This design was run with modified .lib files in place of the original ASAP7 PDK's. Gate delays, capacitances and power were changed (see the excerpt below), so these are not the results of the original ASAP7. The PDK's .lef, .gds and wire RC files are unchanged.

<file path="config.mk">
export PLATFORM = asap7
export DESIGN_NAME = ff_counter_bank
export DESIGN_NICKNAME = d
export VERILOG_FILES = /design/src/rtl/ff_counter_bank.sv
export SDC_FILE = /design/constraint.sdc
export NUM_CORES = 1
export LEC_CHECK = 0
export BC_NLDM_LIB_FILES = /design/modified/asap7sc7p5t_AO_RVT_FF_nldm_211120.lib /design/modified/asap7sc7p5t_INVBUF_RVT_FF_nldm_220122.lib /design/modified/asap7sc7p5t_OA_RVT_FF_nldm_211120.lib /design/modified/asap7sc7p5t_SIMPLE_RVT_FF_nldm_211120.lib /design/modified/asap7sc7p5t_SEQ_RVT_FF_nldm_220123.lib
export BUFFER_PORTS_ARGS = -buffer_cell BUFx2_ASAP7_75t_R
export CAP_MARGIN = 20
export CORE_MARGIN = 1
export CORE_UTILIZATION = 51
export CORNER = BC
export DETAILED_ROUTE_END_ITERATION = 6
export PLACE_DENSITY_LB_ADDON = 0.25
export SYNTH_ARGS = -nofsm -noshare
export SYNTH_HDL_FRONTEND = slang
export SYNTH_SLANG_ARGS = --single-unit
</file>
<file path="constraint.sdc">
# times in ps, capacitances in fF
create_clock -name clk -period 280 [get_ports clk]
set_input_delay 28 -clock clk [delete_from_list [all_inputs] [get_ports clk]]
set_output_delay 28 -clock clk [all_outputs]
set_load 2 [all_outputs]
</file>
<file path="src/rtl/ff_counter_bank.sv">
// Bank of independent up/down counters with clear, load, wrap/saturate and
// registered terminal-count flags; clock edge and enable polarity are parameters.
module ff_counter_bank #(
    parameter int          CHANNELS           = 4,
    parameter int          WIDTH              = 8,
    parameter logic [63:0] RESET_VALUE        = 64'd0,
    parameter bit          CLK_NEGEDGE        = 1'b0,
    parameter bit          ENABLE_ACTIVE_HIGH = 1'b1,
    parameter bit          SATURATE           = 1'b0
) (
    input  logic                      clk,
    input  logic                      reset,
    input  logic [CHANNELS-1:0]       enable,
    input  logic [CHANNELS-1:0]       clear,
    input  logic [CHANNELS-1:0]       load,
    input  logic [CHANNELS-1:0]       dir,
    input  logic [CHANNELS*WIDTH-1:0] load_value,
    output logic [CHANNELS*WIDTH-1:0] count,
    output logic [CHANNELS-1:0]       tc,
    output logic                      any_tc
);

    if (CHANNELS < 1 || CHANNELS > 16) begin : g_bad_channels
        $error("ff_counter_bank: CHANNELS must be 1..16");
    end
    if (WIDTH < 2 || WIDTH > 32) begin : g_bad_width
        $error("ff_counter_bank: WIDTH must be 2..32");
    end
    if ((RESET_VALUE >> WIDTH) != 64'd0) begin : g_bad_reset_value
        $error("ff_counter_bank: RESET_VALUE does not fit in WIDTH bits");
    end

    localparam logic [WIDTH-1:0] RST_CNT = RESET_VALUE[WIDTH-1:0];

    logic [CHANNELS*WIDTH-1:0] count_q, count_d;
    logic [CHANNELS-1:0]       tc_q, tc_d;
    logic                      any_tc_q, any_tc_d;
    logic [CHANNELS-1:0]       en_act;

    assign en_act   = ENABLE_ACTIVE_HIGH ? enable : ~enable;
    assign any_tc_d = |tc_q;

    for (genvar i = 0; i < CHANNELS; i++) begin : g_ch
        logic [WIDTH-1:0] cur;
        logic [WIDTH-1:0] nxt;
        logic             at_lim;
        logic             tc_nxt;

        assign cur    = count_q[i*WIDTH +: WIDTH];
        assign at_lim = dir[i] ? (&cur) : ~(|cur);

        // clear beats load beats counting; tc only rises on a limit step
        always_comb begin
            nxt    = cur;
            tc_nxt = 1'b0;
            if (clear[i]) begin
                nxt = '0;
            end else if (load[i]) begin
                nxt = load_value[i*WIDTH +: WIDTH];
            end else if (en_act[i]) begin
                tc_nxt = at_lim;
                if (!(SATURATE && at_lim)) begin
                    nxt = dir[i] ? cur + 1'b1 : cur - 1'b1;
                end
            end
        end

        assign count_d[i*WIDTH +: WIDTH] = nxt;
        assign tc_d[i]                   = tc_nxt;
    end

    if (CLK_NEGEDGE) begin : g_negedge
        always_ff @(negedge clk or negedge reset) begin
            if (!reset) begin
                count_q  <= {CHANNELS{RST_CNT}};
                tc_q     <= '0;
                any_tc_q <= 1'b0;
            end else begin
                count_q  <= count_d;
                tc_q     <= tc_d;
                any_tc_q <= any_tc_d;
            end
        end
    end else begin : g_posedge
        always_ff @(posedge clk or negedge reset) begin
            if (!reset) begin
                count_q  <= {CHANNELS{RST_CNT}};
                tc_q     <= '0;
                any_tc_q <= 1'b0;
            end else begin
                count_q  <= count_d;
                tc_q     <= tc_d;
                any_tc_q <= any_tc_d;
            end
        end
    end

    assign count  = count_q;
    assign tc     = tc_q;
    assign any_tc = any_tc_q;

endmodule

</file>
<file path="asap7_excerpts/config.mk">
# Some lines of asap7/config.mk
# The design's config.mk overrides what is set with ?=.
export DONT_USE_CELLS          = *x1p*_ASAP7* *xp*_ASAP7*
export DONT_USE_CELLS          += SDF* ICG*
export MIN_ROUTING_LAYER       ?= M2
export MIN_CLK_ROUTING_LAYER   ?= M4
export MAX_ROUTING_LAYER       ?= M7
</file>
<file path="asap7_excerpts/tech.lef">
# Some lines of asap7/lef/asap7_tech_1x_201209.lef
LAYER M1
  TYPE ROUTING ;
  DIRECTION VERTICAL ;
  PITCH 0.036 ;
  WIDTH 0.018 ;
END M1
LAYER M2
  TYPE ROUTING ;
  DIRECTION HORIZONTAL ;
  WIDTH 0.018 ;
  PITCH 0.045 0.036 ;
END M2
LAYER M3
  TYPE ROUTING ;
  DIRECTION VERTICAL ;
  PITCH 0.036 ;
  WIDTH 0.018 ;
END M3
LAYER M4
  TYPE ROUTING ;
  DIRECTION HORIZONTAL ;
  PITCH 0.048 ;
  WIDTH 0.024 ;
END M4
LAYER M5
  TYPE ROUTING ;
  DIRECTION VERTICAL ;
  PITCH 0.048 ;
  WIDTH 0.024 ;
END M5
LAYER M6
  TYPE ROUTING ;
  DIRECTION HORIZONTAL ;
  PITCH 0.064 ;
  WIDTH 0.032 ;
END M6
LAYER M7
  TYPE ROUTING ;
  DIRECTION VERTICAL ;
  PITCH 0.064 ;
  WIDTH 0.032 ;
  TYPE ROUTING ;
  DIRECTION VERTICAL ;
END M7
# Some lines of asap7/lef/asap7sc7p5t_28_R_1x_220121a.lef
SITE asap7sc7p5t
  CLASS CORE ;
  SIZE 0.054 BY 0.270 ;
END asap7sc7p5t
</file>
<file path="asap7_excerpts/setRC.tcl">
# Some lines of asap7/setRC.tcl
# Resistance in kohm and capacitance in fF, per um of wire. Final timing uses extracted values instead.
set_layer_rc -layer M2 -resistance 4.62311E-02 -capacitance 1.84542E-01
set_layer_rc -layer M3 -resistance 3.63251E-02 -capacitance 1.53955E-01
set_layer_rc -layer M4 -resistance 2.03083E-02 -capacitance 1.89434E-01
set_layer_rc -layer M5 -resistance 1.93005E-02 -capacitance 1.71593E-01
set_layer_rc -layer M6 -resistance 1.18619E-02 -capacitance 1.76146E-01
set_layer_rc -layer M7 -resistance 1.25311E-02 -capacitance 1.47030E-01
set_wire_rc -signal -resistance 3.23151E-02 -capacitance 1.73323E-01
set_wire_rc -clock -resistance 5.13971E-02 -capacitance 1.44549E-01
</file>
<file path="asap7_excerpts/modified/cells.lib">
/* modified .lib (not the original values) */
/* An excerpt, not the whole library; the values are the modified ones that the flow read. It holds,
   for a selection of cell families, the type with the most instances after synthesis. Some cells of
   the worst setup path after synthesis are included. Delay tables are given for some arcs of that
   path, cut to the rows and columns near its slews and loads. Of an arc's conditions, only those
   that set its delay on the path are kept. Further tables are examples, with their first few index
   points only. All files have the units and conditions of the first. Other cells, attributes and
   tables are omitted. */
/* /design/modified/asap7sc7p5t_AO_RVT_FF_nldm_211120.lib (modified) */
library (asap7sc7p5t_AO_RVT_FF_nldm_211120) {
  delay_model : table_lookup;
  capacitive_load_unit (1,ff);
  leakage_power_unit : "1pW";
  time_unit : "1ps";
  voltage_unit : "1V";
  nom_voltage : 0.77;
  lu_table_template (delay_template_7x7_x1) {
    variable_1 : input_net_transition;
    variable_2 : total_output_net_capacitance;
  }
  power_lut_template (power_template_7x7_x1) {
    variable_1 : input_transition_time;
    variable_2 : total_output_net_capacitance;
  }
  cell (AO21x1_ASAP7_75t_R) {
    area : 0.08748;
    leakage_power () {
      value : 132.044;
    }
    pin (Y) {
      direction : output;
      function : "(A1 * A2) + (B)";
      timing () {
        related_pin : "A1";
        timing_sense : positive_unate;
        timing_type : combinational;
        cell_rise (delay_template_7x7_x1) {
          index_1 ("5, 10");
          index_2 ("0.72, 1.44");
          values ( \
            "21.0424, 24.9243", \
            "22.5407, 26.4289" \
          );
        }
      }
      internal_power () {
        related_pin : "B";
        when : "(!A1 * !A2)";
        rise_power (power_template_7x7_x1) {
          index_1 ("5, 10");
          index_2 ("0.72, 1.44");
          values ( \
            "0.117089, 0.122598", \
            "0.111467, 0.116" \
          );
        }
      }
    }
    pin (A1) {
      direction : input;
      capacitance : 0.477406;
    }
    pin (A2) {
      direction : input;
      capacitance : 0.488313;
    }
    pin (B) {
      direction : input;
      capacitance : 0.488537;
    }
  }
}
/* /design/modified/asap7sc7p5t_INVBUF_RVT_FF_nldm_220122.lib (modified) */
library (asap7sc7p5t_INVBUF_RVT_FF_nldm_211120) {
  lu_table_template (delay_template_7x7_x1) {
    variable_1 : input_net_transition;
    variable_2 : total_output_net_capacitance;
  }
  cell (BUFx2_ASAP7_75t_R) {
    area : 0.0729;
    leakage_power () {
      value : 128.728;
    }
    pin (Y) {
      direction : output;
      function : "A";
      timing () {
        related_pin : "A";
        timing_sense : positive_unate;
        timing_type : combinational;
        cell_rise (delay_template_7x7_x1) {
          index_1 ("10, 20");
          index_2 ("1.44, 2.88, 5.76");
          values ( \
            "21.85, 25.3565, 31.594", \
            "26.0037, 29.4883, 35.71" \
          );
        }
      }
    }
    pin (A) {
      direction : input;
      capacitance : 0.600124;
    }
  }
  cell (INVx1_ASAP7_75t_R) {
    area : 0.04374;
    leakage_power () {
      value : 44.0319;
    }
    pin (Y) {
      direction : output;
      function : "!A";
      timing () {
        related_pin : "A";
        timing_sense : negative_unate;
        timing_type : combinational;
        cell_rise (delay_template_7x7_x1) {
          index_1 ("5, 10, 20");
          index_2 ("0.72, 1.44");
          values ( \
            "6.58952, 9.09509", \
            "8.46473, 11.2287", \
            "11.1185, 14.7899" \
          );
        }
      }
    }
    pin (A) {
      direction : input;
      capacitance : 0.690553;
    }
  }
}
/* /design/modified/asap7sc7p5t_OA_RVT_FF_nldm_211120.lib (modified) */
library (asap7sc7p5t_OA_RVT_FF_nldm_211120) {
  lu_table_template (delay_template_7x7_x1) {
    variable_1 : input_net_transition;
    variable_2 : total_output_net_capacitance;
  }
  cell (OA211x2_ASAP7_75t_R) {
    area : 0.11664;
    pin (Y) {
      direction : output;
      function : "(A1 * B * C) + (A2 * B * C)";
      timing () {
        related_pin : "B";
        timing_sense : positive_unate;
        timing_type : combinational;
        when : "(A1 * !A2 * C)";
        cell_rise (delay_template_7x7_x1) {
          index_1 ("10, 20");
          index_2 ("1.44, 2.88");
          values ( \
            "28.5664, 32.4734", \
            "31.4701, 35.3778" \
          );
        }
      }
    }
    pin (A1) {
      direction : input;
      capacitance : 0.378816;
    }
    pin (A2) {
      direction : input;
      capacitance : 0.399293;
    }
    pin (B) {
      direction : input;
      capacitance : 0.305912;
    }
    pin (C) {
      direction : input;
      capacitance : 0.313083;
    }
  }
  cell (OA21x2_ASAP7_75t_R) {
    area : 0.10206;
    leakage_power () {
      value : 189.429;
    }
    pin (Y) {
      direction : output;
      function : "(A1 * B) + (A2 * B)";
    }
    pin (A1) {
      direction : input;
      capacitance : 0.43285;
    }
    pin (A2) {
      direction : input;
      capacitance : 0.453943;
    }
    pin (B) {
      direction : input;
      capacitance : 0.445425;
    }
  }
}
/* /design/modified/asap7sc7p5t_SIMPLE_RVT_FF_nldm_211120.lib (modified) */
library (asap7sc7p5t_SIMPLE_RVT_FF_nldm_250407) {
  lu_table_template (delay_template_7x7) {
    variable_1 : input_net_transition;
    variable_2 : total_output_net_capacitance;
  }
  power_lut_template (power_template_7x7) {
    variable_1 : input_transition_time;
    variable_2 : total_output_net_capacitance;
  }
  cell (AND2x2_ASAP7_75t_R) {
    area : 0.08748;
    cell_leakage_power : 177.296;
    leakage_power () {
      value : 177.296;
    }
    pin (Y) {
      direction : output;
      function : "(A * B)";
      timing () {
        related_pin : "B";
        timing_sense : positive_unate;
        timing_type : combinational;
        cell_rise (delay_template_7x7) {
          index_1 ("5, 10, 20");
          index_2 ("1.44, 2.88");
          values ( \
            "21.9744, 25.7666", \
            "24.1712, 27.9469", \
            "28.1977, 31.9715" \
          );
        }
      }
    }
    pin (A) {
      direction : input;
      capacitance : 0.503319;
    }
    pin (B) {
      direction : input;
      capacitance : 0.51354;
    }
  }
  cell (FAx1_ASAP7_75t_R) {
    area : 0.20412;
    cell_leakage_power : 165.79;
    leakage_power () {
      value : 165.79;
    }
    pin (CON) {
      direction : output;
      function : "(!A * !B) + (!A * !CI) + (!B * !CI)";
      timing () {
        related_pin : "B";
        timing_sense : negative_unate;
        timing_type : combinational;
        when : "(!A * CI)";
        cell_rise (delay_template_7x7) {
          index_1 ("40, 80");
          index_2 ("1.44, 2.88");
          values ( \
            "32.2955, 41.0602", \
            "41.76, 53.0389" \
          );
        }
      }
    }
    pin (SN) {
      direction : output;
      function : "(A * B * !CI) + (A * !B * CI) + (!A * B * CI) + (!A * !B * !CI)";
    }
    pin (A) {
      direction : input;
      capacitance : 1.53246;
    }
    pin (B) {
      direction : input;
      capacitance : 1.68148;
    }
    pin (CI) {
      direction : input;
      capacitance : 1.23847;
    }
  }
  cell (NAND2x1_ASAP7_75t_R) {
    area : 0.08748;
    cell_leakage_power : 83.9762;
    leakage_power () {
      value : 83.9762;
    }
    pin (Y) {
      direction : output;
      function : "(!A) + (!B)";
      timing () {
        related_pin : "B";
        timing_sense : negative_unate;
        timing_type : combinational;
        cell_rise (delay_template_7x7) {
          index_1 ("5, 10");
          index_2 ("0.72, 1.44, 2.88");
          values ( \
            "6.66568, 8.89394, 13.1366", \
            "8.35014, 10.6105, 14.8625" \
          );
        }
      }
    }
    pin (A) {
      direction : input;
      capacitance : 0.852394;
    }
    pin (B) {
      direction : input;
      capacitance : 0.853634;
    }
  }
  cell (NOR2x1_ASAP7_75t_R) {
    area : 0.08748;
    cell_leakage_power : 59.6348;
    leakage_power () {
      value : 59.6348;
    }
    pin (Y) {
      direction : output;
      function : "(!A * !B)";
      timing () {
        related_pin : "A";
        timing_sense : negative_unate;
        timing_type : combinational;
        cell_rise (delay_template_7x7) {
          index_1 ("5, 10");
          index_2 ("0.72, 1.44, 2.88");
          values ( \
            "7.61952, 9.74092, 13.8901", \
            "8.98815, 11.1773, 15.3472" \
          );
        }
      }
    }
    pin (A) {
      direction : input;
      capacitance : 0.904235;
    }
    pin (B) {
      direction : input;
      capacitance : 0.916478;
    }
  }
  cell (OR4x1_ASAP7_75t_R) {
    area : 0.10206;
    cell_leakage_power : 142.043;
    leakage_power () {
      value : 142.043;
    }
    pin (Y) {
      direction : output;
      function : "(A) + (B) + (C) + (D)";
      timing () {
        related_pin : "A";
        timing_sense : positive_unate;
        timing_type : combinational;
        cell_rise (delay_template_7x7) {
          index_1 ("5, 10");
          index_2 ("0.72, 1.44");
          values ( \
            "12.7878, 15.4281", \
            "14.6149, 17.2584" \
          );
        }
      }
    }
    pin (A) {
      direction : input;
      capacitance : 0.47299;
    }
    pin (B) {
      direction : input;
      capacitance : 0.441824;
    }
    pin (C) {
      direction : input;
      capacitance : 0.44088;
    }
    pin (D) {
      direction : input;
      capacitance : 0.453919;
    }
  }
  cell (TIEHIx1_ASAP7_75t_R) {
    area : 0.04374;
    cell_leakage_power : 2.02374;
    leakage_power () {
      value : 2.02374;
    }
    pin (H) {
      direction : output;
      function : "1";
    }
  }
  cell (XNOR2x2_ASAP7_75t_R) {
    area : 0.16038;
    cell_leakage_power : 214.567;
    leakage_power () {
      value : 214.567;
    }
    pin (Y) {
      direction : output;
      function : "(A * B) + (!A * !B)";
      timing () {
        related_pin : "B";
        timing_sense : negative_unate;
        timing_type : combinational;
        when : "!A";
        cell_fall (delay_template_7x7) {
          index_1 ("5, 10, 20, 40");
          index_2 ("1.44, 2.88, 5.76");
          values ( \
            "29.472, 32.5856, 37.6868", \
            "30.9121, 34.0196, 39.1201", \
            "33.2045, 36.3136, 41.4256", \
            "36.376, 39.4565, 44.5246" \
          );
        }
      }
      internal_power () {
        related_pin : "B";
        rise_power (power_template_7x7) {
          index_1 ("5, 10");
          index_2 ("1.44, 2.88, 5.76");
          values ( \
            "1.23001, 1.24942, 1.26589", \
            "1.21826, 1.23651, 1.25399" \
          );
        }
      }
    }
    pin (A) {
      direction : input;
      capacitance : 0.898259;
    }
    pin (B) {
      direction : input;
      capacitance : 0.841902;
    }
  }
}
/* /design/modified/asap7sc7p5t_SEQ_RVT_FF_nldm_220123.lib (modified) */
library (asap7sc7p5t_SEQ_RVT_FF_nldm_220123) {
  lu_table_template (delay_template_7x7) {
    variable_1 : input_net_transition;
    variable_2 : total_output_net_capacitance;
  }
  power_lut_template (passive_power_template_7x1) {
    variable_1 : input_transition_time;
  }
  cell (DFFASRHQNx1_ASAP7_75t_R) {
    area : 0.37908;
    leakage_power () {
      value : 299.353;
    }
    pin (QN) {
      direction : output;
      function : "IQN";
      timing () {
        related_pin : "CLK";
        timing_sense : non_unate;
        timing_type : rising_edge;
        cell_fall (delay_template_7x7) {
          index_1 ("5, 10, 20");
          index_2 ("5.76, 11.52, 23.04");
          values ( \
            "71.0513, 90.6264, 125.57", \
            "72.9854, 92.5597, 127.473", \
            "76.5198, 96.0907, 130.997" \
          );
        }
      }
    }
    pin (CLK) {
      direction : input;
      capacitance : 0.513215;
      internal_power () {
        when : "(!D * !RESETN * !SETN * !QN)";
        rise_power (passive_power_template_7x1) {
          index_1 ("5, 10");
          values ( \
            "0.29436, 0.290101" \
          );
        }
      }
    }
    pin (D) {
      direction : input;
      capacitance : 0.635898;
    }
    pin (RESETN) {
      direction : input;
      capacitance : 0.818967;
    }
    pin (SETN) {
      direction : input;
      capacitance : 1.18775;
    }
    ff (IQN,IQNN) {
      clear : "!SETN";
      clocked_on : "CLK";
      next_state : "!D";
      preset : "!RESETN";
    }
  }
}
</file>
# results with the modified .lib
Word level (Yosys, flattened, before mapping)
Cells that the tools add are included.
{ "classes": {"n_reduce_logical": 13, "add_sub_neg": 8, "bitwise_logic": 4, "muxes": 32} }
{ "op_table": {"columns": ["op", "n"], "rows": [
  ["$mux W8", 16],
  ["$add A8 B1 Y8 const B", 4],
  ["$reduce_and A8 Y1", 4],
  ["$reduce_or A8 Y1", 4],
  ["$sub A8 B1 Y8 const B", 4],
  ["$mux W1", 16],
  ["$reduce_bool A3 Y1", 4],
  ["$not A1 Y1", 4],
  ["$reduce_or A4 Y1", 1]
]} }
{ "word_totals": {"input_bits": 50, "wordCells": 63, "register_bits": 37, "out_inout_bits": 37} }

Depth between registers and ports, before layout
{ "depth": {"word_depth": 6, "ltp_mapped": 7, "depth_no_buf": 6} }

Worst setup path after synthesis
Ideal clock, no wire load.
{ "synth_timing": {"kind": "register to register", "start": "reg count_q[0] (netlist: count[0])", "end": "reg count_q[2] (netlist: count[2])", "period_less_slack_ps": 272.9, "slack_ps": 7.1, "n_path_buf": 1, "path_stages_with_launch": 8, "t_required_ps": 261.3, "t_arrival_ps": 254.2, "setup_time_ps": 18.7, "cell_sequence": "DFFASRHQNx1 > FAx1 > XNOR2x2 > AND2x2 > XNOR2x2 > NAND2x1 > OA211x2 > BUFx2"} }
{ "synth_via": {"elab_chain_len": 5, "word_cells_on_any_way": 6, "cone_classes": "add/sub: 2; mux: 4"} }
{ "synth_rtl": {"columns": ["item", "line", "text"], "rows": [
  ["start, declared", "35", "logic [CHANNELS*WIDTH-1:0] count_q, count_d;"],
  ["start signal, assigned", "87", "count_q <= {CHANNELS{RST_CNT}};"],
  ["start signal, assigned", "91", "count_q <= count_d;"],
  ["$sub A8 B1 Y8 / $add A8 B1 Y8 (equally long branches)", "63", "nxt = dir[i] ? cur + 1'b1 : cur - 1'b1;"],
  ["$mux W8 (*)", "63", null],
  ["$mux W8 (*)", "60", "end else if (en_act[i]) begin"],
  ["$mux W8 (*)", "58", "end else if (load[i]) begin"],
  ["$mux W8 (*)", "56", "if (clear[i]) begin"]
]} }
Mark *: on every way between the ends. The rest lies on a longest branch, timed or not. The select of a mux whose other input is x is not followed.
A chain may end at the register's enable or synchronous reset.

Worst setup path after layout
{ "layout_timing": {"start": "reg count_q[16] (netlist: count[16])", "end": "reg count_q[20] (netlist: count[20])"} }
Same word-level chain as after synthesis.

Use of the excerpt's cells after synthesis
{ "synth_cells_by_type": {"columns": ["lib_cell", "n", "total_area_um2"], "rows": [
  ["INVx1", 56, 2.449],
  ["DFFASRHQNx1", 37, 14.026],
  ["AO21x1", 36, 3.149],
  ["AND2x2", 30, 2.624],
  ["XNOR2x2", 21, 3.368],
  ["OA21x2", 19, 1.939],
  ["NOR2x1", 19, 1.662],
  ["BUFx2", 17, 1.239],
  ["OR4x1", 14, 1.429],
  ["NAND2x1", 14, 1.225],
  ["OA211x2", 12, 1.400],
  ["FAx1", 4, 0.816],
  ["TIEHIx1", 1, 0.044],
  ["other types (25)", 117, 14.478],
  ["all cells", 397, 49.849]
]} }

Worst setup path after synthesis, arc by arc
Ideal clock, no wire load.
{ "synth_launch": {"kind": "register to register", "launch_clk_at_ps": 0.0} }
{ "synth_path_arcs": {"columns": ["lib_cell", "arc", "edge_in_out", "input_slew_ps", "fanout", "load_fF", "cell_delay_ps"], "rows": [
  ["DFFASRHQNx1", "CLK -> QN", "rise -> fall", 0.0, 10, 6.93, 73.1],
  ["FAx1", "B -> CON", "fall -> rise", 57.7, 3, 1.98, 40.2],
  ["XNOR2x2", "B -> Y", "rise -> rise", 52.2, 1, 0.51, 33.7],
  ["AND2x2", "B -> Y", "rise -> rise", 8.8, 1, 0.84, 22.1],
  ["XNOR2x2", "B -> Y", "rise -> fall", 10.1, 1, 0.85, 29.7],
  ["NAND2x1", "B -> Y", "fall -> rise", 9.0, 1, 0.31, 6.7],
  ["OA211x2", "B -> Y", "rise -> rise", 16.3, 1, 0.60, 28.1],
  ["BUFx2", "A -> Y", "rise -> rise", 11.7, 1, 0.64, 20.6]
]} }
{ "synth_capture": {"t_arrival_ps": 254.2, "t_required_ps": 261.3, "slack_ps": 7.1} }

# results with the modified .lib
==> metrics <==
GR Overflow Total=0; total negative slack=0 ps; most frequent cell after synthesis=INVx1; M4 wire length=129 µm; # setup viols final=0; Sinks on Clock Net=37; first-pass GRT wire length=1810 µm; CTS buffer count=5; M2 wire length=381 µm; worst r2r src=count[16]$_DFFE_PN0P_; Main synth FF type=DFFASRHQNx1; Clk Latency, worst-skew pair=64 ps; Detail Placement HPWL=~840 µm; Worst Hold Launch=load[3]; Hold Vio Cnt, Final=0; # port buffers=86; CTS resizes=0; GRT Util Overall=under 10%; arrival time of the worst setup path=320 ps; final instance area=between 60 and 70 µm²; fin crit share=between 90% and 100%; Clk pin slew, worst setup/hold paths=43 ps; DR DRC count=0; Max-cap violations=0; clock period minus worst slack=approximately 270 ps; Synth top cells by count=INVx1, DFFASRHQNx1, AO21x1; Clock Skew=6.32 ps; via/cell ratio=6.81; share of cells above drive strength 1=a little over two fifths; First-pass DRT Iterations=4; clk buf depth=2; Slew @ Worst Pin=190 ps; r2r worst-path depth=6; Post-Place Cells=584; number of global-route vias before repair=around 4000; Worst path max stage delay=~80 ps; Worst Setup Start Kind=flip-flop; core area=95.5 µm²; max frequency=3.70 GHz; main area contributors after synthesis=DFFASRHQNx1, XNOR2x2, AO21x1, AND2x2, INVx1; worst-path cell with the longest stage delay=DFFASRHQNx1; CTS tree=done; worst rel slew slack=40.6%; top layer in use=M5; post-route ant nets=0; Non-Filler Instances=slightly above 600; largest net degree at the start of global routing=38; CP Max Fanout=7; hold path cells=3; starting density of the core=between 50% and 60%; Buf/Inv on CP=0; final WL=1100 µm; P per Cell Area=8940 mW/mm²; die height=11.9 µm; number of fillers in the final layout=542; status=complete, no violations; Hold WC Path Type=in2reg; Total Power=about 0.55 mW; Worst EP required=330 ps; Reg2Reg Setup Slack=10 ps; DR WL/cell=about 1.8 µm; initial DRC count=between 100 and 150; root buf cell=BUFx2; final setup margin=9.87 ps; Cell Area, Synth=49.8 µm²; worst slack, placed=~12 ps; unique cell type count in the Yosys netlist=38; top cell type's share of synthesized area=28.1%; Yosys warning count=1; r2r endpoint=count[20]$_DFFE_PN0P_; # rows=36; Hold WS=3.03 ps; Avg Cell Area, Syn=0.126 µm²; Async SR Flop Fraction=100%; register area share after synthesis=28.1%; Critical Path Sink Type=flip-flop; Die Area=141 µm²; Setup Crit Path Kind=reg2reg; Leakage Power=53.5 nW; #FFs+latches synth=37; Final Util=between 60% and 70%; Mapped Cells=between 300 and 400; Via Count=4167; RSZ-0062 raised after global routing=false; Top Family by Delay on Critical Path=flip-flops; CP cell instances=FAx1 > AND2x2 > AO22x1 > XNOR2x2 > OA222x2 > NOR2x1; maximum vdd drop=approximately 2700 µV; Area after DPL=59.3 µm²; Net count, final=~590; die width=approximately 12 µm; Hold EP=count[28]$_DFFE_PN0P_; Ports=87; wire length on M3=548 µm; Layout area overhead=23.3%; # H-tree levels=2; Max Slew Vio Count=0; gpl congestion=0.527; Yosys top cell by area=DFFASRHQNx1; ANT cells=0
[metal layers]
metal	GRT usage, %	vias up
M1	-	1631
M2	21.8	2212
M3	20.5	278
M4	3.01	46
M5	2.37	0
M6	0	0
M7	0	-
[cell families after synthesis]
| group | synth area share, % |
|---|---|
| compound gates | 25.1 |
| xor+xnor | 10.4 |
| fa+ha+maj | 1.64 |
| buf+inv | 9.15 |
| flops | 28.1 |
| other cells | 0.0877 |
| simple gates | 25.5 |
[placed cells by master (no fill, tap or decap), types with 3 or more instances in the layout]
| master | synthesis | final |
|---|---|---|
| AND2x2 | 30 | 30 |
| INVx1 | 56 | 56 |
| AOI21x1 | 5 | 5 |
| OR2x2 | 5 | 5 |
| NOR3x1 | 5 | 5 |
| NOR2x1 | 19 | 19 |
| BUFx3 | 5 | 19 |
| OA21x2 | 19 | 19 |
| AOI221x1 | 3 | 3 |
| OA211x2 | 12 | 12 |
| AO21x2 | 3 | 3 |
| AO32x1 | 15 | 15 |
| NAND3x1 | 3 | 3 |
| DFFASRHQNx1 | 37 | 37 |
| AO22x1 | 9 | 9 |
| AND4x1 | 12 | 12 |
| XOR2x2 | 9 | 9 |
| OR4x1 | 14 | 14 |
| OR5x1 | 4 | 4 |
| AND5x1 | 6 | 6 |
| AND3x1 | 8 | 8 |
| FAx1 | 4 | 4 |
| BUFx2 | 17 | 110 |
| NAND2x1 | 14 | 14 |
| XNOR2x2 | 21 | 21 |
| OR3x1 | 11 | 11 |
| TIEHIx1 | 1 | 37 |
| AO21x1 | 36 | 36 |
[worst max-delay path by stage]
stage	cells past startpoint	endpoint	startpoint	slack, ps
2_1_floorplan	7	count[2]$_DFFE_PN0P_	count[0]$_DFFE_PN0P_	7
3_3_place_gp	6	count[20]$_DFFE_PN0P_	count[16]$_DFFE_PN0P_	15
3_5_place_dp	6	count[20]$_DFFE_PN0P_	count[16]$_DFFE_PN0P_	12
4_1_cts	6	count[20]$_DFFE_PN0P_	count[16]$_DFFE_PN0P_	5
5_1_grt	6	count[20]$_DFFE_PN0P_	count[16]$_DFFE_PN0P_	2
6_report	6	count[20]$_DFFE_PN0P_	count[16]$_DFFE_PN0P_	10
[registers in the layout, indices dropped and copies added, names as in the netlist]
register,flops
count,32
tc,4
any_tc,1
[cell type report]
cell class,instances,area (µm²),area share [%]
multi-input combinational,278,31.2,50.8
sequential,37,14.0,22.8
timing repair buffer,124,9.32,15.2
inverter,56,2.45,3.98
tap,72,2.10,3.42
tie,37,1.62,2.63
clock buffer,6,0.598,0.972
clock inverter,2,0.146,0.237
[what timing repair did]
| item | in CTS | in global routing |
|---|---|---|
| setup endpoints to repair | 0 | 3 |
| setup buffers | 0 | 1 |
| endpoints found under the hold margin | 25 | 0 |
| hold buffers | 19 | 0 |
[worst reg2reg max path, stage delays in order, from the launching register on]
cell and delay (ps):
DFFASRHQNx1 80, FAx1 41, AND2x2 36, AO22x1 30
XNOR2x2 31, OA222x2 31, NOR2x1 9
[power breakdown]
part,switching (mW),leakage [nW],internal [mW]
clock,0.0763,0.792,0.0524
combinational,0.117,46.5,0.140
sequential,0.0253,6.26,0.138
total,0.218,53.5,0.331
Note: power is estimated with default switching activity, not from simulation.
